[config.mk]
export PLATFORM = asap7
export DESIGN_NAME = mult_operand_shifter_flat
export DESIGN_NICKNAME = d
export VERILOG_FILES = /design/src/rtl/mult_operand_shifter_pkg.sv /design/src/rtl/mult_operand_shifter_if.sv /design/src/rtl/mult_operand_shifter_shift_reg.sv /design/src/rtl/mult_operand_shifter.sv /design/src/flat_wrapper.sv
export SDC_FILE = /design/constraint.sdc
export NUM_CORES = 1
export LEC_CHECK = 0
export BUFFER_PORTS_ARGS = -buffer_cell BUFx4_ASAP7_75t_R
export CAP_MARGIN = 20
export CORE_MARGIN = 2.5
export CORE_UTILIZATION = 50
export CORNER = TC
export DETAILED_ROUTE_END_ITERATION = 10
export GPL_TIMING_DRIVEN = 0
export PLACE_DENSITY = 0.8
export SLEW_MARGIN = 10
export SYNTH_ARGS = -nofsm -noshare
export SYNTH_HDL_FRONTEND = slang
export SYNTH_SLANG_ARGS = --single-unit
[constraint.sdc]
# times in ps, capacitances in fF
create_clock -name clk -period 215 [get_ports clk]
set_clock_uncertainty 20 [all_clocks]
set_input_delay 21.5 -clock clk [delete_from_list [all_inputs] [get_ports clk]]
set_output_delay 21.5 -clock clk [all_outputs]
set_load 5 [all_outputs]
[src/rtl/mult_operand_shifter_pkg.sv]
// Shared widths and operand types for the shift-and-add multiplier datapath.
package mult_pkg;

    localparam int MULT_WIDTH      = 8;
    localparam int MULT_PROD_WIDTH = 2 * MULT_WIDTH - 1;

    typedef logic [MULT_WIDTH-1:0]      operand_t;
    typedef logic [MULT_PROD_WIDTH-1:0] addend_t;

    typedef enum logic {
        SHIFT_LEFT  = 1'b0,
        SHIFT_RIGHT = 1'b1
    } shift_dir_t;

endpackage

[src/rtl/mult_operand_shifter_if.sv]
// Operand/handshake bundle between the multiplier controller (master) and the operand shifter (slave).
// The done signal exists only when MULT_SHIFT_DONE_EN is defined.
interface mult_operand_shifter_if
    import mult_pkg::*;
#(
    parameter int WIDTH = MULT_WIDTH
);
    logic [WIDTH-1:0]   multiplicand;
    logic [WIDTH-1:0]   multiplier;
    logic               load;
    logic               shift_en;
    logic [2*WIDTH-2:0] shifted_multiplicand;
    logic [WIDTH-1:0]   shifted_multiplier;
    logic               lsb_multiplier;
    logic               zflag;
`ifdef MULT_SHIFT_DONE_EN
    logic               done;
`endif

    modport master (
        output multiplicand, multiplier, load, shift_en,
        input  shifted_multiplicand, shifted_multiplier, lsb_multiplier, zflag
`ifdef MULT_SHIFT_DONE_EN
        , input done
`endif
    );

    modport slave (
        input  multiplicand, multiplier, load, shift_en,
        output shifted_multiplicand, shifted_multiplier, lsb_multiplier, zflag
`ifdef MULT_SHIFT_DONE_EN
        , output done
`endif
    );

endinterface

[src/rtl/mult_operand_shifter_shift_reg.sv]
// Loadable one-bit-per-cycle shift register; the operand is zero-extended on load and zero-filled on shift.
module shift_reg_1b
    import mult_pkg::*;
#(
    parameter int         REG_W = 15,
    parameter int         IN_W  = 8,
    parameter shift_dir_t DIR   = SHIFT_LEFT
) (
    input  logic             clk,
    input  logic             rst,
    input  logic             load,
    input  logic             shift_en,
    input  logic [IN_W-1:0]  din,
    output logic [REG_W-1:0] q
);

    always_ff @(posedge clk) begin
        if (rst) begin
            q <= '0;
        end else if (load) begin
            q <= REG_W'(din);
        end else if (shift_en) begin
            if (DIR == SHIFT_LEFT) begin
                q <= {q[REG_W-2:0], 1'b0};
            end else begin
                q <= {1'b0, q[REG_W-1:1]};
            end
        end
    end

endmodule

[src/rtl/mult_operand_shifter.sv]
// Operand shifter for the sequential unsigned multiplier: left channel holds the aligned addend,
// right channel exposes the next multiplier bit. Optional done flag under MULT_SHIFT_DONE_EN.
module mult_operand_shifter
    import mult_pkg::*;
#(
    parameter int WIDTH = MULT_WIDTH
) (
    input logic                    clk,
    input logic                    rst,
    mult_operand_shifter_if.slave  bus
);

    localparam int PROD_W = 2 * WIDTH - 1;

    logic [PROD_W-1:0] left_q;
    logic [WIDTH-1:0]  right_q;

    shift_reg_1b #(
        .REG_W (PROD_W),
        .IN_W  (WIDTH),
        .DIR   (SHIFT_LEFT)
    ) u_left (
        .clk      (clk),
        .rst      (rst),
        .load     (bus.load),
        .shift_en (bus.shift_en),
        .din      (bus.multiplicand),
        .q        (left_q)
    );

    shift_reg_1b #(
        .REG_W (WIDTH),
        .IN_W  (WIDTH),
        .DIR   (SHIFT_RIGHT)
    ) u_right (
        .clk      (clk),
        .rst      (rst),
        .load     (bus.load),
        .shift_en (bus.shift_en),
        .din      (bus.multiplier),
        .q        (right_q)
    );

    logic zflag_int;

    assign zflag_int                = (right_q == '0);
    assign bus.shifted_multiplicand = left_q;
    assign bus.shifted_multiplier   = right_q;
    assign bus.lsb_multiplier       = right_q[0];
    assign bus.zflag                = zflag_int;

`ifdef MULT_SHIFT_DONE_EN
    localparam int CNT_W = $clog2(WIDTH + 1);

    logic [CNT_W-1:0] shift_cnt;

    // Saturates at WIDTH so done stays asserted while the controller keeps shifting.
    always_ff @(posedge clk) begin
        if (rst || bus.load) begin
            shift_cnt <= '0;
        end else if (bus.shift_en && (shift_cnt != CNT_W'(WIDTH))) begin
            shift_cnt <= shift_cnt + 1'b1;
        end
    end

    assign bus.done = (shift_cnt == CNT_W'(WIDTH)) || zflag_int;
`endif

endmodule

[src/flat_wrapper.sv]
// flat-port wrapper written by rule: the top's interface ports become plain ports
module mult_operand_shifter_flat import mult_pkg::*;
#(
    parameter int WIDTH = MULT_WIDTH
)
  (clk, rst, bus_multiplicand, bus_multiplier, bus_load, bus_shift_en, bus_shifted_multiplicand, bus_shifted_multiplier, bus_lsb_multiplier, bus_zflag);
  mult_operand_shifter_if #(.WIDTH(WIDTH)) bus_i ();
  input logic clk;
  input logic rst;
  input wire logic [$bits(bus_i.multiplicand)-1:0] bus_multiplicand;
  input wire logic [$bits(bus_i.multiplier)-1:0] bus_multiplier;
  input wire logic [$bits(bus_i.load)-1:0] bus_load;
  input wire logic [$bits(bus_i.shift_en)-1:0] bus_shift_en;
  output wire logic [$bits(bus_i.shifted_multiplicand)-1:0] bus_shifted_multiplicand;
  output wire logic [$bits(bus_i.shifted_multiplier)-1:0] bus_shifted_multiplier;
  output wire logic [$bits(bus_i.lsb_multiplier)-1:0] bus_lsb_multiplier;
  output wire logic [$bits(bus_i.zflag)-1:0] bus_zflag;
  assign bus_i.multiplicand = bus_multiplicand;
  assign bus_i.multiplier = bus_multiplier;
  assign bus_i.load = bus_load;
  assign bus_i.shift_en = bus_shift_en;
  assign bus_shifted_multiplicand = bus_i.shifted_multiplicand;
  assign bus_shifted_multiplier = bus_i.shifted_multiplier;
  assign bus_lsb_multiplier = bus_i.lsb_multiplier;
  assign bus_zflag = bus_i.zflag;
  mult_operand_shifter #(.WIDTH(WIDTH)) u_core (.clk(clk), .rst(rst), .bus(bus_i));
endmodule
[asap7_excerpts/config.mk]
# Some lines of asap7/config.mk
# The design's config.mk overrides what is set with ?=.
export DONT_USE_CELLS          = *x1p*_ASAP7* *xp*_ASAP7*
export DONT_USE_CELLS          += SDF* ICG*
export IO_PLACER_H             ?= M4
export IO_PLACER_V             ?= M5
export PLACE_DENSITY ?= 0.60
export MIN_ROUTING_LAYER       ?= M2
export MIN_CLK_ROUTING_LAYER   ?= M4
export MAX_ROUTING_LAYER       ?= M7
[asap7_excerpts/tech.lef]
# Some lines of asap7/lef/asap7_tech_1x_201209.lef
LAYER M2
  TYPE ROUTING ;
  DIRECTION HORIZONTAL ;
  WIDTH 0.018 ;
  PITCH 0.045 0.036 ;
END M2
LAYER M3
  TYPE ROUTING ;
  DIRECTION VERTICAL ;
  PITCH 0.036 ;
  WIDTH 0.018 ;
END M3
LAYER M4
  TYPE ROUTING ;
  DIRECTION HORIZONTAL ;
  PITCH 0.048 ;
  WIDTH 0.024 ;
END M4
LAYER M5
  TYPE ROUTING ;
  DIRECTION VERTICAL ;
  PITCH 0.048 ;
  WIDTH 0.024 ;
END M5
LAYER M6
  TYPE ROUTING ;
  DIRECTION HORIZONTAL ;
  PITCH 0.064 ;
  WIDTH 0.032 ;
END M6
LAYER M7
  TYPE ROUTING ;
  DIRECTION VERTICAL ;
  PITCH 0.064 ;
  WIDTH 0.032 ;
  TYPE ROUTING ;
  DIRECTION VERTICAL ;
END M7
# Some lines of asap7/lef/asap7sc7p5t_28_R_1x_220121a.lef
SITE asap7sc7p5t
  CLASS CORE ;
  SIZE 0.054 BY 0.270 ;
END asap7sc7p5t
[asap7_excerpts/setRC.tcl]
# Some lines of asap7/setRC.tcl
# kohm/um and fF/um, for estimates until the routed wires are extracted.
set_layer_rc -layer M2 -resistance 4.62311E-02 -capacitance 1.84542E-01
set_layer_rc -layer M3 -resistance 3.63251E-02 -capacitance 1.53955E-01
set_layer_rc -layer M4 -resistance 2.03083E-02 -capacitance 1.89434E-01
set_layer_rc -layer M5 -resistance 1.93005E-02 -capacitance 1.71593E-01
set_layer_rc -layer M6 -resistance 1.18619E-02 -capacitance 1.76146E-01
set_layer_rc -layer M7 -resistance 1.25311E-02 -capacitance 1.47030E-01
set_wire_rc -signal -resistance 3.23151E-02 -capacitance 1.73323E-01
set_wire_rc -clock -resistance 5.13971E-02 -capacitance 1.44549E-01
[asap7_excerpts/cells.lib]
/* An excerpt, not the whole library; the values are those that the flow read. Cells: for some kinds
   of gate, the type with the most total area after synthesis of run 1. Some cells of the worst
   setup path after layout of run 1 are included. Some of that path's arcs have their delay table,
   with only the index points near the path's slews and loads. All files have the units and
   conditions of the first. Everything else is left out. */
/* asap7/lib/NLDM/asap7sc7p5t_AO_RVT_TT_nldm_211120.lib.gz */
library (asap7sc7p5t_AO_RVT_TT_nldm_211120) {
  delay_model : table_lookup;
  capacitive_load_unit (1,ff);
  leakage_power_unit : "1pW";
  time_unit : "1ps";
  voltage_unit : "1V";
  input_threshold_pct_fall : 50;
  input_threshold_pct_rise : 50;
  nom_temperature : 25;
  nom_voltage : 0.7;
  output_threshold_pct_fall : 50;
  output_threshold_pct_rise : 50;
  slew_lower_threshold_pct_fall : 10;
  slew_lower_threshold_pct_rise : 10;
  slew_upper_threshold_pct_fall : 90;
  slew_upper_threshold_pct_rise : 90;
  operating_conditions (PVT_0P7V_25C) {
    process : 1;
    temperature : 25;
    voltage : 0.7;
  }
  cell (AO21x1_ASAP7_75t_R) {
    area : 0.08748;
    leakage_power () {
      value : 121.333;
    }
    pin (Y) {
      direction : output;
      function : "(A1 * A2) + (B)";
      max_capacitance : 46.08;
    }
    pin (A1) {
      direction : input;
      capacitance : 0.556025;
      rise_capacitance : 0.556025;
      fall_capacitance : 0.547479;
    }
    pin (A2) {
      direction : input;
      capacitance : 0.57002;
      rise_capacitance : 0.57002;
      fall_capacitance : 0.56961;
    }
    pin (B) {
      direction : input;
      capacitance : 0.570737;
      rise_capacitance : 0.56451;
      fall_capacitance : 0.570737;
    }
  }
}
/* asap7/lib/NLDM/asap7sc7p5t_INVBUF_RVT_TT_nldm_220122.lib.gz */
library (asap7sc7p5t_INVBUF_RVT_TT_nldm_211120) {
  lu_table_template (delay_template_7x7_x1) {
    variable_1 : input_net_transition;
    variable_2 : total_output_net_capacitance;
  }
  cell (BUFx6f_ASAP7_75t_R) {
    area : 0.1458;
    pin (Y) {
      direction : output;
      function : "A";
      max_capacitance : 184.32;
      timing () {
        related_pin : "A";
        timing_sense : positive_unate;
        timing_type : combinational;
        cell_rise (delay_template_7x7_x1) {
          index_1 ("10, 20, 40");
          index_2 ("2.88, 5.76");
          values ( \
            "16.4199, 18.8364", \
            "19.7255, 22.1322", \
            "24.7103, 27.1907" \
          );
        }
      }
    }
    pin (A) {
      direction : input;
      capacitance : 1.20287;
      rise_capacitance : 1.20169;
      fall_capacitance : 1.20287;
    }
  }
  cell (INVx1_ASAP7_75t_R) {
    area : 0.04374;
    leakage_power () {
      value : 51.1588;
    }
    pin (Y) {
      direction : output;
      function : "!A";
      max_capacitance : 46.08;
    }
    pin (A) {
      direction : input;
      capacitance : 0.619928;
      rise_capacitance : 0.619928;
      fall_capacitance : 0.619647;
    }
  }
}
/* asap7/lib/NLDM/asap7sc7p5t_OA_RVT_TT_nldm_211120.lib.gz */
library (asap7sc7p5t_OA_RVT_TT_nldm_211120) {
  cell (OA211x2_ASAP7_75t_R) {
    area : 0.11664;
    leakage_power () {
      value : 158.446;
    }
    pin (Y) {
      direction : output;
      function : "(A1 * B * C) + (A2 * B * C)";
      max_capacitance : 92.16;
    }
    pin (A1) {
      direction : input;
      capacitance : 0.488092;
      rise_capacitance : 0.483123;
      fall_capacitance : 0.488092;
    }
    pin (A2) {
      direction : input;
      capacitance : 0.516908;
      rise_capacitance : 0.516651;
      fall_capacitance : 0.516908;
    }
    pin (B) {
      direction : input;
      capacitance : 0.393812;
      rise_capacitance : 0.393812;
      fall_capacitance : 0.387549;
    }
    pin (C) {
      direction : input;
      capacitance : 0.404454;
      rise_capacitance : 0.404454;
      fall_capacitance : 0.395856;
    }
  }
}
/* asap7/lib/NLDM/asap7sc7p5t_SEQ_RVT_TT_nldm_220123.lib */
library (asap7sc7p5t_SEQ_RVT_TT_nldm_220123) {
  lu_table_template (delay_template_7x7) {
    variable_1 : input_net_transition;
    variable_2 : total_output_net_capacitance;
  }
  cell (DFFHQNx1_ASAP7_75t_R) {
    area : 0.2916;
    leakage_power () {
      value : 229.737;
    }
    pin (QN) {
      direction : output;
      function : "IQN";
      max_capacitance : 46.08;
      timing () {
        related_pin : "CLK";
        timing_sense : non_unate;
        timing_type : rising_edge;
        cell_rise (delay_template_7x7) {
          index_1 ("20, 40");
          index_2 ("1.44, 2.88");
          values ( \
            "56.7494, 64.6866", \
            "62.1524, 70.0953" \
          );
        }
      }
    }
    pin (CLK) {
      direction : input;
      capacitance : 0.474736;
      rise_capacitance : 0.474467;
      fall_capacitance : 0.474736;
    }
    pin (D) {
      direction : input;
      capacitance : 0.558822;
      rise_capacitance : 0.558822;
      fall_capacitance : 0.555706;
    }
    ff (IQN,IQNN) {
      clocked_on : "CLK";
      next_state : "!D";
    }
  }
}
/* asap7/lib/NLDM/asap7sc7p5t_SIMPLE_RVT_TT_nldm_211120.lib.gz */
library (asap7sc7p5t_SIMPLE_RVT_TT_nldm_211120) {
  lu_table_template (delay_template_7x7_x1) {
    variable_1 : input_net_transition;
    variable_2 : total_output_net_capacitance;
  }
  cell (AND4x1_ASAP7_75t_R) {
    area : 0.10206;
    pin (Y) {
      direction : output;
      function : "(A * B * C * D)";
      max_capacitance : 46.08;
      timing () {
        related_pin : "C";
        timing_sense : positive_unate;
        timing_type : combinational;
        cell_rise (delay_template_7x7_x1) {
          index_1 ("20, 40");
          index_2 ("0.72, 1.44");
          values ( \
            "31.9729, 36.1195", \
            "35.315, 39.5005" \
          );
        }
      }
    }
    pin (A) {
      direction : input;
      capacitance : 0.59462;
      rise_capacitance : 0.593463;
      fall_capacitance : 0.59462;
    }
    pin (B) {
      direction : input;
      capacitance : 0.552521;
      rise_capacitance : 0.552521;
      fall_capacitance : 0.541169;
    }
    pin (C) {
      direction : input;
      capacitance : 0.549304;
      rise_capacitance : 0.549304;
      fall_capacitance : 0.53609;
    }
    pin (D) {
      direction : input;
      capacitance : 0.567779;
      rise_capacitance : 0.567779;
      fall_capacitance : 0.554802;
    }
  }
  cell (AND5x1_ASAP7_75t_R) {
    area : 0.11664;
    pin (Y) {
      direction : output;
      function : "(A * B * C * D * E)";
      max_capacitance : 368.64;
      timing () {
        related_pin : "A";
        timing_sense : positive_unate;
        timing_type : combinational;
        cell_rise (delay_template_7x7_x1) {
          index_1 ("10, 20, 40");
          index_2 ("5.76, 11.52, 23.04");
          values ( \
            "56.1739, 79.6921, 125.401", \
            "58.4816, 82.0331, 127.709", \
            "63.8205, 87.3879, 133.071" \
          );
        }
      }
    }
    pin (A) {
      direction : input;
      capacitance : 0.515454;
      rise_capacitance : 0.513543;
      fall_capacitance : 0.515454;
    }
    pin (B) {
      direction : input;
      capacitance : 0.467662;
      rise_capacitance : 0.467662;
      fall_capacitance : 0.45698;
    }
    pin (C) {
      direction : input;
      capacitance : 0.466734;
      rise_capacitance : 0.466734;
      fall_capacitance : 0.454886;
    }
    pin (D) {
      direction : input;
      capacitance : 0.468173;
      rise_capacitance : 0.468173;
      fall_capacitance : 0.455267;
    }
    pin (E) {
      direction : input;
      capacitance : 0.505024;
      rise_capacitance : 0.505024;
      fall_capacitance : 0.491115;
    }
  }
  cell (NAND2x1_ASAP7_75t_R) {
    area : 0.08748;
    leakage_power () {
      value : 91.2355;
    }
    pin (Y) {
      direction : output;
      function : "(!A) + (!B)";
      max_capacitance : 46.08;
    }
    pin (A) {
      direction : input;
      capacitance : 0.990183;
      rise_capacitance : 0.990183;
      fall_capacitance : 0.953971;
    }
    pin (B) {
      direction : input;
      capacitance : 0.990331;
      rise_capacitance : 0.988843;
      fall_capacitance : 0.990331;
    }
  }
}
# The excerpt's cells in the synthesized netlist of run 1
# cell_type count area_um2
set synth_cell_usage {}
lappend synth_cell_usage {DFFHQNx1 23 6.707}
lappend synth_cell_usage {AO21x1 19 1.662}
lappend synth_cell_usage {OA211x2 12 1.400}
lappend synth_cell_usage {NAND2x1 14 1.225}
lappend synth_cell_usage {INVx1 24 1.050}
lappend synth_cell_usage {BUFx6f 1 0.146}
lappend synth_cell_usage {AND5x1 1 0.117}
lappend synth_cell_usage {AND4x1 1 0.102}
lappend synth_cell_usage {{types not in the excerpt (9)} 36 3.383}
lappend synth_cell_usage {{all cells} 131 15.790}

# Cell delays on the worst setup path of the routed design of run 1
# Loads are pin plus wire capacitance. Wire resistance can move a delay away from a plain table lookup.
dict set report layout_path_start {
  path_kind {register to output}
  launch_clock_arrival_ps 48.0
}
# cell_type pins edge_in_out input_wire_delay_ps input_transition_ps output_load_fF cell_delay_ps out_arrival_ps
set layout_path_arcs {}
lappend layout_path_arcs {DFFHQNx1 {CLK to QN} {rise to rise} 0.0 38.1 1.64 62.7 110.7}
lappend layout_path_arcs {AND4x1 {C to Y} {rise to rise} 0.1 26.5 0.79 33.5 144.3}
lappend layout_path_arcs {AND5x1 {A to Y} {rise to rise} 0.1 15.2 1.44 39.7 184.0}
lappend layout_path_arcs {BUFx6f {A to Y} {rise to rise} 0.2 22.5 5.26 22.0 206.2}
dict set report layout_capture {
  t_arrival_ps 207.0
  required_ps 173.5
  setup_slack_ps -33.5
}

==> results of run 1 <==
-- sequential cells by signal, summed over array words and instances, names as in the netlist --
name              flops
u_core.u_right.q      8
u_core.u_left.q      15
-- logic make-up after synthesis --
| kind of cell | Yosys count |
|---|---|
| DFF | 23 |
| and+or+nand+nor | 38 |
| AOI/OAI and AO/OA | 37 |
| buffers and inverters | 33 |
-- final timing paths --
| path | to | cells after the start |
|---|---|---|
| setup / recovery | bus_zflag | 3 |
| hold / removal | u_core.u_right.q[2] | 4 |
| setup reg to reg | u_core.u_right.q[5] | 5 |
| hold reg to reg | u_core.u_left.q[14] | 2 |
-- per-layer routing --
layer	share of wire, %	routed length [um]
M7	0	0
M2	32	144
M5	7.6	34
M3	49	219
M4	11	47
M6	0	0
-- area by class of cell --
type / instances / area (sq um)
repair buffers: 80 / 7.48
multi-input cells: 75 / 7.07
flip-flops and latches: 23 / 6.71
fillers: 157 / 5.29
well taps: 40 / 1.17
inverters: 24 / 1.14
plain buffers: 8 / 0.889
clock buffers: 4 / 0.292
-- timing repair --
item                                    4_1_cts  5_1_grt
resized for setup                             7       12
hold buffers                                 29        0
endpoints found under the setup margin        2        8
setup buffers                                 4        5
hold endpoints to repair                     16        0
pin swaps                                     2        0
-- through the flow --
| stage | setup WS [ps] | power (W) | utilization [%] | setup TNS (ps) | hold WS [ps] |
|---|---|---|---|---|---|
| after floorplan | 27.7 | 0.000191 | - | 0 | -3.79 |
| after global placement | 8.79 | 0.000219 | 71.1 | 0 | 22.8 |
| after detailed placement | 8.82 | 0.000220 | 71.1 | 0 | 22.8 |
| after CTS | -33.7 | 0.000283 | 80.4 | -33.7 | 2.86 |
| after global routing | -40.9 | 0.000294 | 82.4 | -41.1 | 2.50 |
| final | -33.5 | 0.000286 | 82.4 | -33.5 | 4.97 |
-- power groups by stage --
stage	Combinational (W)	Clock (W)	Sequential [W]
after detailed placement	0.0000753	0	0.000145
after global routing	0.0000951	0.0000605	0.000138
after floorplan	0.0000476	0	0.000144
final	0.0000915	0.0000562	0.000138
after global placement	0.0000749	0	0.000144
after CTS	0.0000874	0.0000574	0.000138
-- worst min-delay path, delay by kind of cell --
kind,cells,cell delay (ps)
AND/OR/NAND/NOR,1,15
buffers and inverters,2,39
AO/OA/AOI/OAI,1,17
-- placed cells by master, fill, tap and decap left out, drive strengths merged, types with 2 or more instances in the layout --
master / instances
NOR2: 10
OA211: 12
BUF: 92
NAND2: 14
DFFHQN: 23
AND3: 9
AO21: 23
INV: 24
AOI21: 2
OR3: 2
==> results.toml, run 1 <==
[clock_network]
worstSkewPairLatency_ps = 49
cts.path.max_buffers = 2
clk_pin_slew_ps = 38
htreeDepth = 1
ctsRootBufferMaster = "BUFx2"
cts_buffers = 3
cts_num_sinks = 23
cts_tree = "done"

[logic_synthesis]
ys_async_sr_fraction_pct = 0
ys_seq_area_share_pct = 42.5
syn_avg_cell_area_sq_um = 0.121
ys_types = 17
synthXorXnorAreaFrac_pct = 0
yosysMostFrequentCell = "INVx1"
ys_warn_count = 1
synth_common_cells = "INVx1, DFFHQNx1, AO21x1, NAND2x1, OA211x2"
syn_area_sq_um = 15.8
synth_seq_cells = 23
synth_compound_area_share_pct = 23.5
synth_comb_area_leader = "compound AO/OA/AOI/OAI gates"
synth_fa_ha_area_share_pct = 0
synth_top_area_share_pct = 42.5
syn_nets = 151
synth_ff_type = "DFFHQNx1"
synthTopCellsByArea = "DFFHQNx1, AO21x1, OA211x2"
synth-simple-area-share_pct = 21.3
yosysTopAreaCell = "DFFHQNx1"
syn-instance-count = 131

[critical_path]
r2r-start = "u_core.u_right.q[5]"
worstPathCellList = "AND4x1 -> AND5x1 -> BUFx6f"
crit_path_start_kind = "flop"
cp.required_ps = 174
worst_ep_arrival_time_ps = 207
timing.critical_path.slowest_cell_delay_ps = 63
cp-end-kind = "output port"
criticalPathCategory = "reg -> out"
regToRegSetupSlack_ps = 42
cpLargestDelayFamily = "simple AND/OR/NAND/NOR gates"
path_buf_inv = 1
cp_max_fo = 2
startpoint = "u_core.u_right.q[3]"
cpMaxStageDelayCell = "DFFHQNx1"

[sta]
fin_crit_ps = 248
drv_slew = 0
maxSlewHeadroom_pct = 77.4
fmax_mhz = 4020
hold_violations = 0
rsz0062_at_grt = "yes"
worstMarginPinSlew_ps = 72.2
post-route-period-util_pct = 116
fin_ws_ps = -33.5
setup_viol = 1

[route]
drc_errors = 0
drt-vias-per-instance = 5.70
avgRoutedWirePerCell_um = 1.76
drt-initial-drc-count = 7
dr.pass1.iters = 3
via_count = 1447
drt_wl_total_um = 446
ant_nets = 0

[final_layout]
final_cell_area_sq_um = 24.7
syn2layout_area_growth_pct = 56.7
diodes = 0
drive_above_1_share_pct = 53.3
fin_cells = 254
nNetsFinal = 235

[power_and_ir_drop]
p_leak_nw = 24.9
internal_power_w = 0.000201
p_per_area_nw_per_um2 = 11500
pwr-share-comb_pct = 32.0
switching_share_pct = 29.6
ir_worst_vdd_mv = 9.04
power_frac_seq_pct = 48.3
power_frac_clock_pct = 19.6
p_switching_w = 0.0000845

[place]
portBuffers = 43
dp.cells = 214
place_area_sq_um = 21.3
dp_hpwl_um = 326
gp_congestion = 0.476

[floorplan]
die_w_um = 10.6
rows = 20
ios = 45
die-height_um = 10.6
start_util_pct = 52.6
die-area_sq_um = 113
core_sq_um = 30.0

[worst_hold_path]
worstHoldPathType = "in -> reg"
worst_hold_startpoint = "bus_multiplier[2]"

[global_route]
grt_use_m4_pct = 2.76
grt_pass1_wl_um = 665
gr-usage-m2_pct = 7.72
grt_max_degree = 13
overflow = 0
grt_use_m3_pct = 9.84
grt_pass1_vias = 1415
grt_usage_pct = 4.61
busiest_layer = "M3"

[status]
outcome = "finished, violations left"
violations = "negative setup slack"

[flow_run]
max_cap_violations = 0
Note: power is estimated with default switching activity, not from simulation.
==> run 2: changes to the inputs <==
--- a/config.mk
+++ b/config.mk
@@ -8,11 +8,10 @@
 export BUFFER_PORTS_ARGS = -buffer_cell BUFx4_ASAP7_75t_R
 export CAP_MARGIN = 20
 export CORE_MARGIN = 2.5
-export CORE_UTILIZATION = 50
+export CORE_UTILIZATION = 30
 export CORNER = TC
 export DETAILED_ROUTE_END_ITERATION = 10
 export GPL_TIMING_DRIVEN = 0
-export PLACE_DENSITY = 0.8
 export SLEW_MARGIN = 10
 export SYNTH_ARGS = -nofsm -noshare
 export SYNTH_HDL_FRONTEND = slang
==> run 2 against run 1 <==
- the run still ends with negative setup slack unresolved
- flip-flop and latch count stayed put
- via count grew 0.41%
- critical path depth is the same
- die area grew 33%
- register-to-register slack worse by 7 ps
- combinational power rose by 1%
- critical endpoint unchanged
- highest routed layer unchanged
==> results.toml, run 2 (synthesis results as in run 1) <==
[place]
dp.cells = 226
portBuffers = 43
dp_hpwl_um = 352
gp_congestion = 0.522

[sta]
hold_violations = 0
setup_viol = 1
fin_crit_ps = 252
worstMarginPinSlew_ps = 72.9
drv_slew = 0
rsz0062_at_grt = "yes"
post-route-period-util_pct = 117
maxSlewHeadroom_pct = 77.2
fin_ws_ps = -37.3
fmax_mhz = 3960

[route]
avgRoutedWirePerCell_um = 1.73
drt_wl_total_um = 466
drc_errors = 0
via_count = 1453
dr.pass1.iters = 2
drt-vias-per-instance = 5.40
ant_nets = 0
drt-initial-drc-count = 31

[final_layout]
diodes = 0
mostFrequentLayoutCells = "BUFx4, BUFx2, DFFHQNx1"
drive_above_1_share_pct = 53.9
final_common_cell = "BUFx4"
largest_registers = "u_core.u_left.q (15), u_core.u_right.q (8)"
syn2layout_area_growth_pct = 61.2
fin_cells = 269
largest_reg_flops = 15
nNetsFinal = 238
fin_util_pct = 50.5
regMostFlops = "u_core.u_left.q"

[clock_network]
htreeDepth = 1
cts_buffers = 3
cts.path.max_buffers = 2
clk_pin_slew_ps = 42
cts_tree = "done"
cts_num_sinks = 23
worstSkewPairLatency_ps = 49
ctsRootBufferMaster = "BUFx2"

[power_and_ir_drop]
internal_power_w = 0.000217
p_leak_nw = 25.5
p_per_area_nw_per_um2 = 12000
p_total_w = 0.000305
power_frac_clock_pct = 24.3
switching_share_pct = 28.8
pwr-share-comb_pct = 30.4
ir_worst_vdd_mv = 3.18
power_frac_seq_pct = 45.3
p_switching_w = 0.0000879

[floorplan]
core_sq_um = 50.4
rows = 26
die_w_um = 12.3
ios = 45
die-area_sq_um = 150
die-height_um = 12.3
start_util_pct = 31.3

[worst_hold_path]
worstHoldPathType = "in -> reg"
worst_hold_startpoint = "bus_multiplier[2]"

[critical_path]
cp.required_ps = 174
cp_max_fo = 2
worst_ep_arrival_time_ps = 211
r2r-start = "u_core.u_right.q[4]"
startpoint = "u_core.u_right.q[6]"
cp-end-kind = "output port"
criticalPathCategory = "reg -> out"
crit_path_start_kind = "flop"

[global_route]
overflow = 0
grt_max_degree = 14
grt_pass1_wl_um = 718
grt_pass1_vias = 1436
grt_usage_pct = 3.75

[status]
outcome = "finished, violations left"
violations = "negative setup slack"

[flow_run]
max_cap_violations = 0
run 2: final cells by class:
type / count / area, sq um
clock buffers: 4 / 0.423
inverters: 24 / 1.14
multi-input cells: 75 / 7.07
flip-flops and latches: 23 / 6.71
plain buffers: 8 / 0.889
well taps: 52 / 1.52
fillers: 279 / 25.0
repair buffers: 83 / 7.71
run 2: critical path, stage by stage (launching register included):
cell and delay [ps]:
DFFHQNx1 65, AND4x1 35, AND5x1 39, BUFx6f 22
run 2: power groups by stage:
stage / Clock (W) / Sequential (W) / Combinational (W)
floorplan: 0 / 0.000144 / 0.0000476
global placement: 0 / 0.000144 / 0.0000756
detailed placement: 0 / 0.000145 / 0.0000760
CTS: 0.0000754 / 0.000138 / 0.0000890
global route: 0.0000789 / 0.000139 / 0.0000969
finish: 0.0000739 / 0.000138 / 0.0000927
run 2: what timing repair did:
item,4_1_cts,5_1_grt
setup buffers,4,7
hold buffers,29,0
pin swaps,2,1
endpoints found under the hold margin,16,0
setup endpoints to repair,2,9
resized for setup,12,6
run 2: metrics by stage:
step | setup WS (ps) | TNS (ps) | hold WS, ps | area (sq um)
floorplan | 27.7 | 0 | -3.79 | 15.8
global placement | 6.35 | 0 | 23.1 | 21.7
detailed placement | 6.26 | 0 | 23.1 | 21.7
CTS | -37.4 | -37.4 | 1.22 | 24.7
global route | -45.5 | -48.5 | 1.22 | 25.5
finish | -37.3 | -37.3 | 2.48 | 25.5
run 2: final timing paths:
| path | to | slack (ps) | cells after the start |
|---|---|---|---|
| setup / recovery | bus_zflag | -37 | 3 |
| hold / removal | u_core.u_right.q[2] | 2 | 4 |
| setup reg to reg | u_core.u_right.q[4] | 36 | 5 |
| hold reg to reg | u_core.u_left.q[14] | 54 | 2 |
run 2: layer usage:
layer  vias up  global-route usage, %  wire [um]
M7           -                      0          0
M6           0                      0          0
M5           0                   1.49         35
M4          27                   3.03         57
M3          79                   7.24        216
M2         751                   6.62        156
M1         596                      -          -
==> run 3: changes to the inputs <==
--- a/config.mk
+++ b/config.mk
@@ -5,12 +5,12 @@
 export SDC_FILE = /design/constraint.sdc
 export NUM_CORES = 1
 export LEC_CHECK = 0
-export BUFFER_PORTS_ARGS = -buffer_cell BUFx4_ASAP7_75t_R
 export CAP_MARGIN = 20
 export CORE_MARGIN = 2.5
-export CORE_UTILIZATION = 30
+export CORE_UTILIZATION = 40
 export CORNER = TC
 export DETAILED_ROUTE_END_ITERATION = 10
+export DONT_BUFFER_PORTS = 1
 export GPL_TIMING_DRIVEN = 0
 export SLEW_MARGIN = 10
 export SYNTH_ARGS = -nofsm -noshare
==> run 3 against run 2 <==
- the flow still finishes with violations (negative setup slack)
- worst hold slack improved by 1.4 ps
- critical path depth decreased by 1
- final cell count decreased by 11%
- critical path type unchanged
- largest power group unchanged
==> results.toml, run 3 (synthesis results as in run 1) <==
[final_layout]
syn2layout_area_growth_pct = 39.7
regMostFlops = "u_core.u_left.q"
largest_reg_flops = 15
largest_registers = "u_core.u_left.q (15), u_core.u_right.q (8)"
fin_cells = 239
fill_cells = 211
diodes = 0
mostFrequentLayoutCells = "BUFx2, INVx1, DFFHQNx1"
multiInputGateArea_sq_um = 7.25
final_common_cell = "BUFx2"
ff_latch_area_sq_um = 6.71
drive_above_1_share_pct = 47.2
nNetsFinal = 216

[route]
drt-vias-per-instance = 5.64
highest_layer = "M5"
wl_m2_um = 144
drt-initial-drc-count = 18
drc_errors = 0
ant_nets = 0
avgRoutedWirePerCell_um = 1.83
drt_wl_total_um = 437
wl_m3_um = 202
m4_length_um = 66
via_count = 1347
dr.pass1.iters = 4

[sta]
rsz0062_at_grt = "yes"
hold_violations = 0
fin_crit_ps = 237
worstMarginPinSlew_ps = 72.9
post-route-period-util_pct = 110
fin_ws_ps = -22.5
setup_viol = 2
maxSlewHeadroom_pct = 77.2
drv_slew = 0
fmax_mhz = 4210

[critical_path]
cp_max_fo = 3
rr_worst_depth = 5
reg2reg_to = "u_core.u_right.q[3]"
crit_path_start_kind = "flop"
endpoint = "bus_zflag"
startpoint = "u_core.u_right.q[5]"
cp.required_ps = 174
r2r-start = "u_core.u_right.q[4]"
regToRegSetupSlack_ps = 9
criticalPathCategory = "reg -> out"
worst_ep_arrival_time_ps = 196
cp-end-kind = "output port"

[clock_network]
cts_buffers = 3
cts.path.max_buffers = 2
clk_pin_slew_ps = 38
htreeDepth = 1
worstSkewPairLatency_ps = 48
cts_tree = "done"
ctsRootBufferMaster = "BUFx2"
cts_num_sinks = 23

[place]
dp.cells = 175
pre_cts_slack_ps = 19.0
portBuffers = 0
dp_hpwl_um = 315
gp_congestion = 0.481

[floorplan]
rows = 22
die_w_um = 11.3
die-height_um = 11.3
ios = 45
die-area_sq_um = 127
core_sq_um = 36.9
start_util_pct = 42.8

[worst_hold_path]
worstHoldPathType = "in -> reg"

[status]
violations = "negative setup slack"
outcome = "finished, violations left"

[power_and_ir_drop]
power_frac_clock_pct = 21.1
power_frac_seq_pct = 51.5
switching_share_pct = 30.8
ir_worst_vdd_mv = 3.69
internal_power_w = 0.000187
pwr-share-comb_pct = 27.4
p_per_area_nw_per_um2 = 12200
p_leak_nw = 19.8
p_switching_w = 0.0000830

[global_route]
grt_usage_pct = 4.19
grt_max_degree = 13
overflow = 0
grt_pass1_vias = 1340
grt_pass1_wl_um = 671

[flow_run]
max_cap_violations = 0
[run 3: changes by cell type in the layout (fill, tap and decap cells not counted), moves of 2 or more]
cell    delta
INVx2      -3
BUFx6f     -4
BUFx4     -36
BUFx3      -7
BUFx2     +28
INVx1      +4
BUFx4f     -2
[run 3: area by class of cell]
| class | instances | share of cell area [%] |
|---|---|---|
| repair buffers | 60 | 20.1 |
| multi-input cells | 75 | 32.8 |
| plain buffers | 9 | 4.69 |
| flip-flops and latches | 23 | 30.4 |
| clock buffers | 4 | 1.32 |
| inverters | 24 | 4.82 |
| well taps | 44 | 5.82 |
[run 3: worst min path at each step]
stage | depth (start not counted) | to | slack (ps) | from
3_5_place_dp | 1 | u_core.u_right.q[7] | -2 | rst
2_1_floorplan | 1 | u_core.u_left.q[0] | -4 | rst
6_report | 4 | u_core.u_left.q[5] | 4 | bus_multiplicand[5]
5_1_grt | 4 | u_core.u_left.q[6] | 1 | bus_multiplicand[6]
3_3_place_gp | 1 | u_core.u_right.q[7] | -3 | rst
4_1_cts | 4 | u_core.u_left.q[4] | 2 | bus_multiplicand[4]
[run 3: worst max-delay path, stage by stage (launching register included)]
cell,delay (ps)
DFFHQNx1,66
AND4x1,37
AND5x2,44
[run 3: timing repair]
item	CTS	global route
cloned	0	0
pin swaps	1	1
hold buffers	56	0
gates resized for setup	1	4
hold endpoints to repair	16	0
endpoints found under the setup margin	2	2
setup buffers	2	2
[run 3: routing by layer]
layer	up-vias	global-route usage, %
M1	552	-
M2	685	7.37
M3	84	8.49
M4	26	3.18
M5	0	1.41
M6	0	0
M7	-	0
[run 3: power by group through the flow]
stage,sequential (W),clock (W),combinational (W)
global placement,0.000144,0,0.0000522
detailed placement,0.000144,0,0.0000524
CTS,0.000139,0.0000582,0.0000725
floorplan,0.000144,0,0.0000476
finish,0.000139,0.0000569,0.0000739
global route,0.000139,0.0000607,0.0000775
[run 3: metrics by stage]
| step | TNS [ps] | util (%) | cell area [sq um] | hold WS (ps) | power [W] |
|---|---|---|---|---|---|
| CTS | -50.6 | 59.1 | 21.8 | 1.84 | 0.000270 |
| global route | -36.4 | 59.8 | 22.1 | 1.24 | 0.000277 |
| global placement | 0 | 46.3 | 17.1 | -2.75 | 0.000197 |
| floorplan | 0 | - | 15.8 | -3.79 | 0.000191 |
| detailed placement | 0 | 46.3 | 17.1 | -2.05 | 0.000197 |
| finish | -23.6 | 59.8 | 22.1 | 3.84 | 0.000270 |
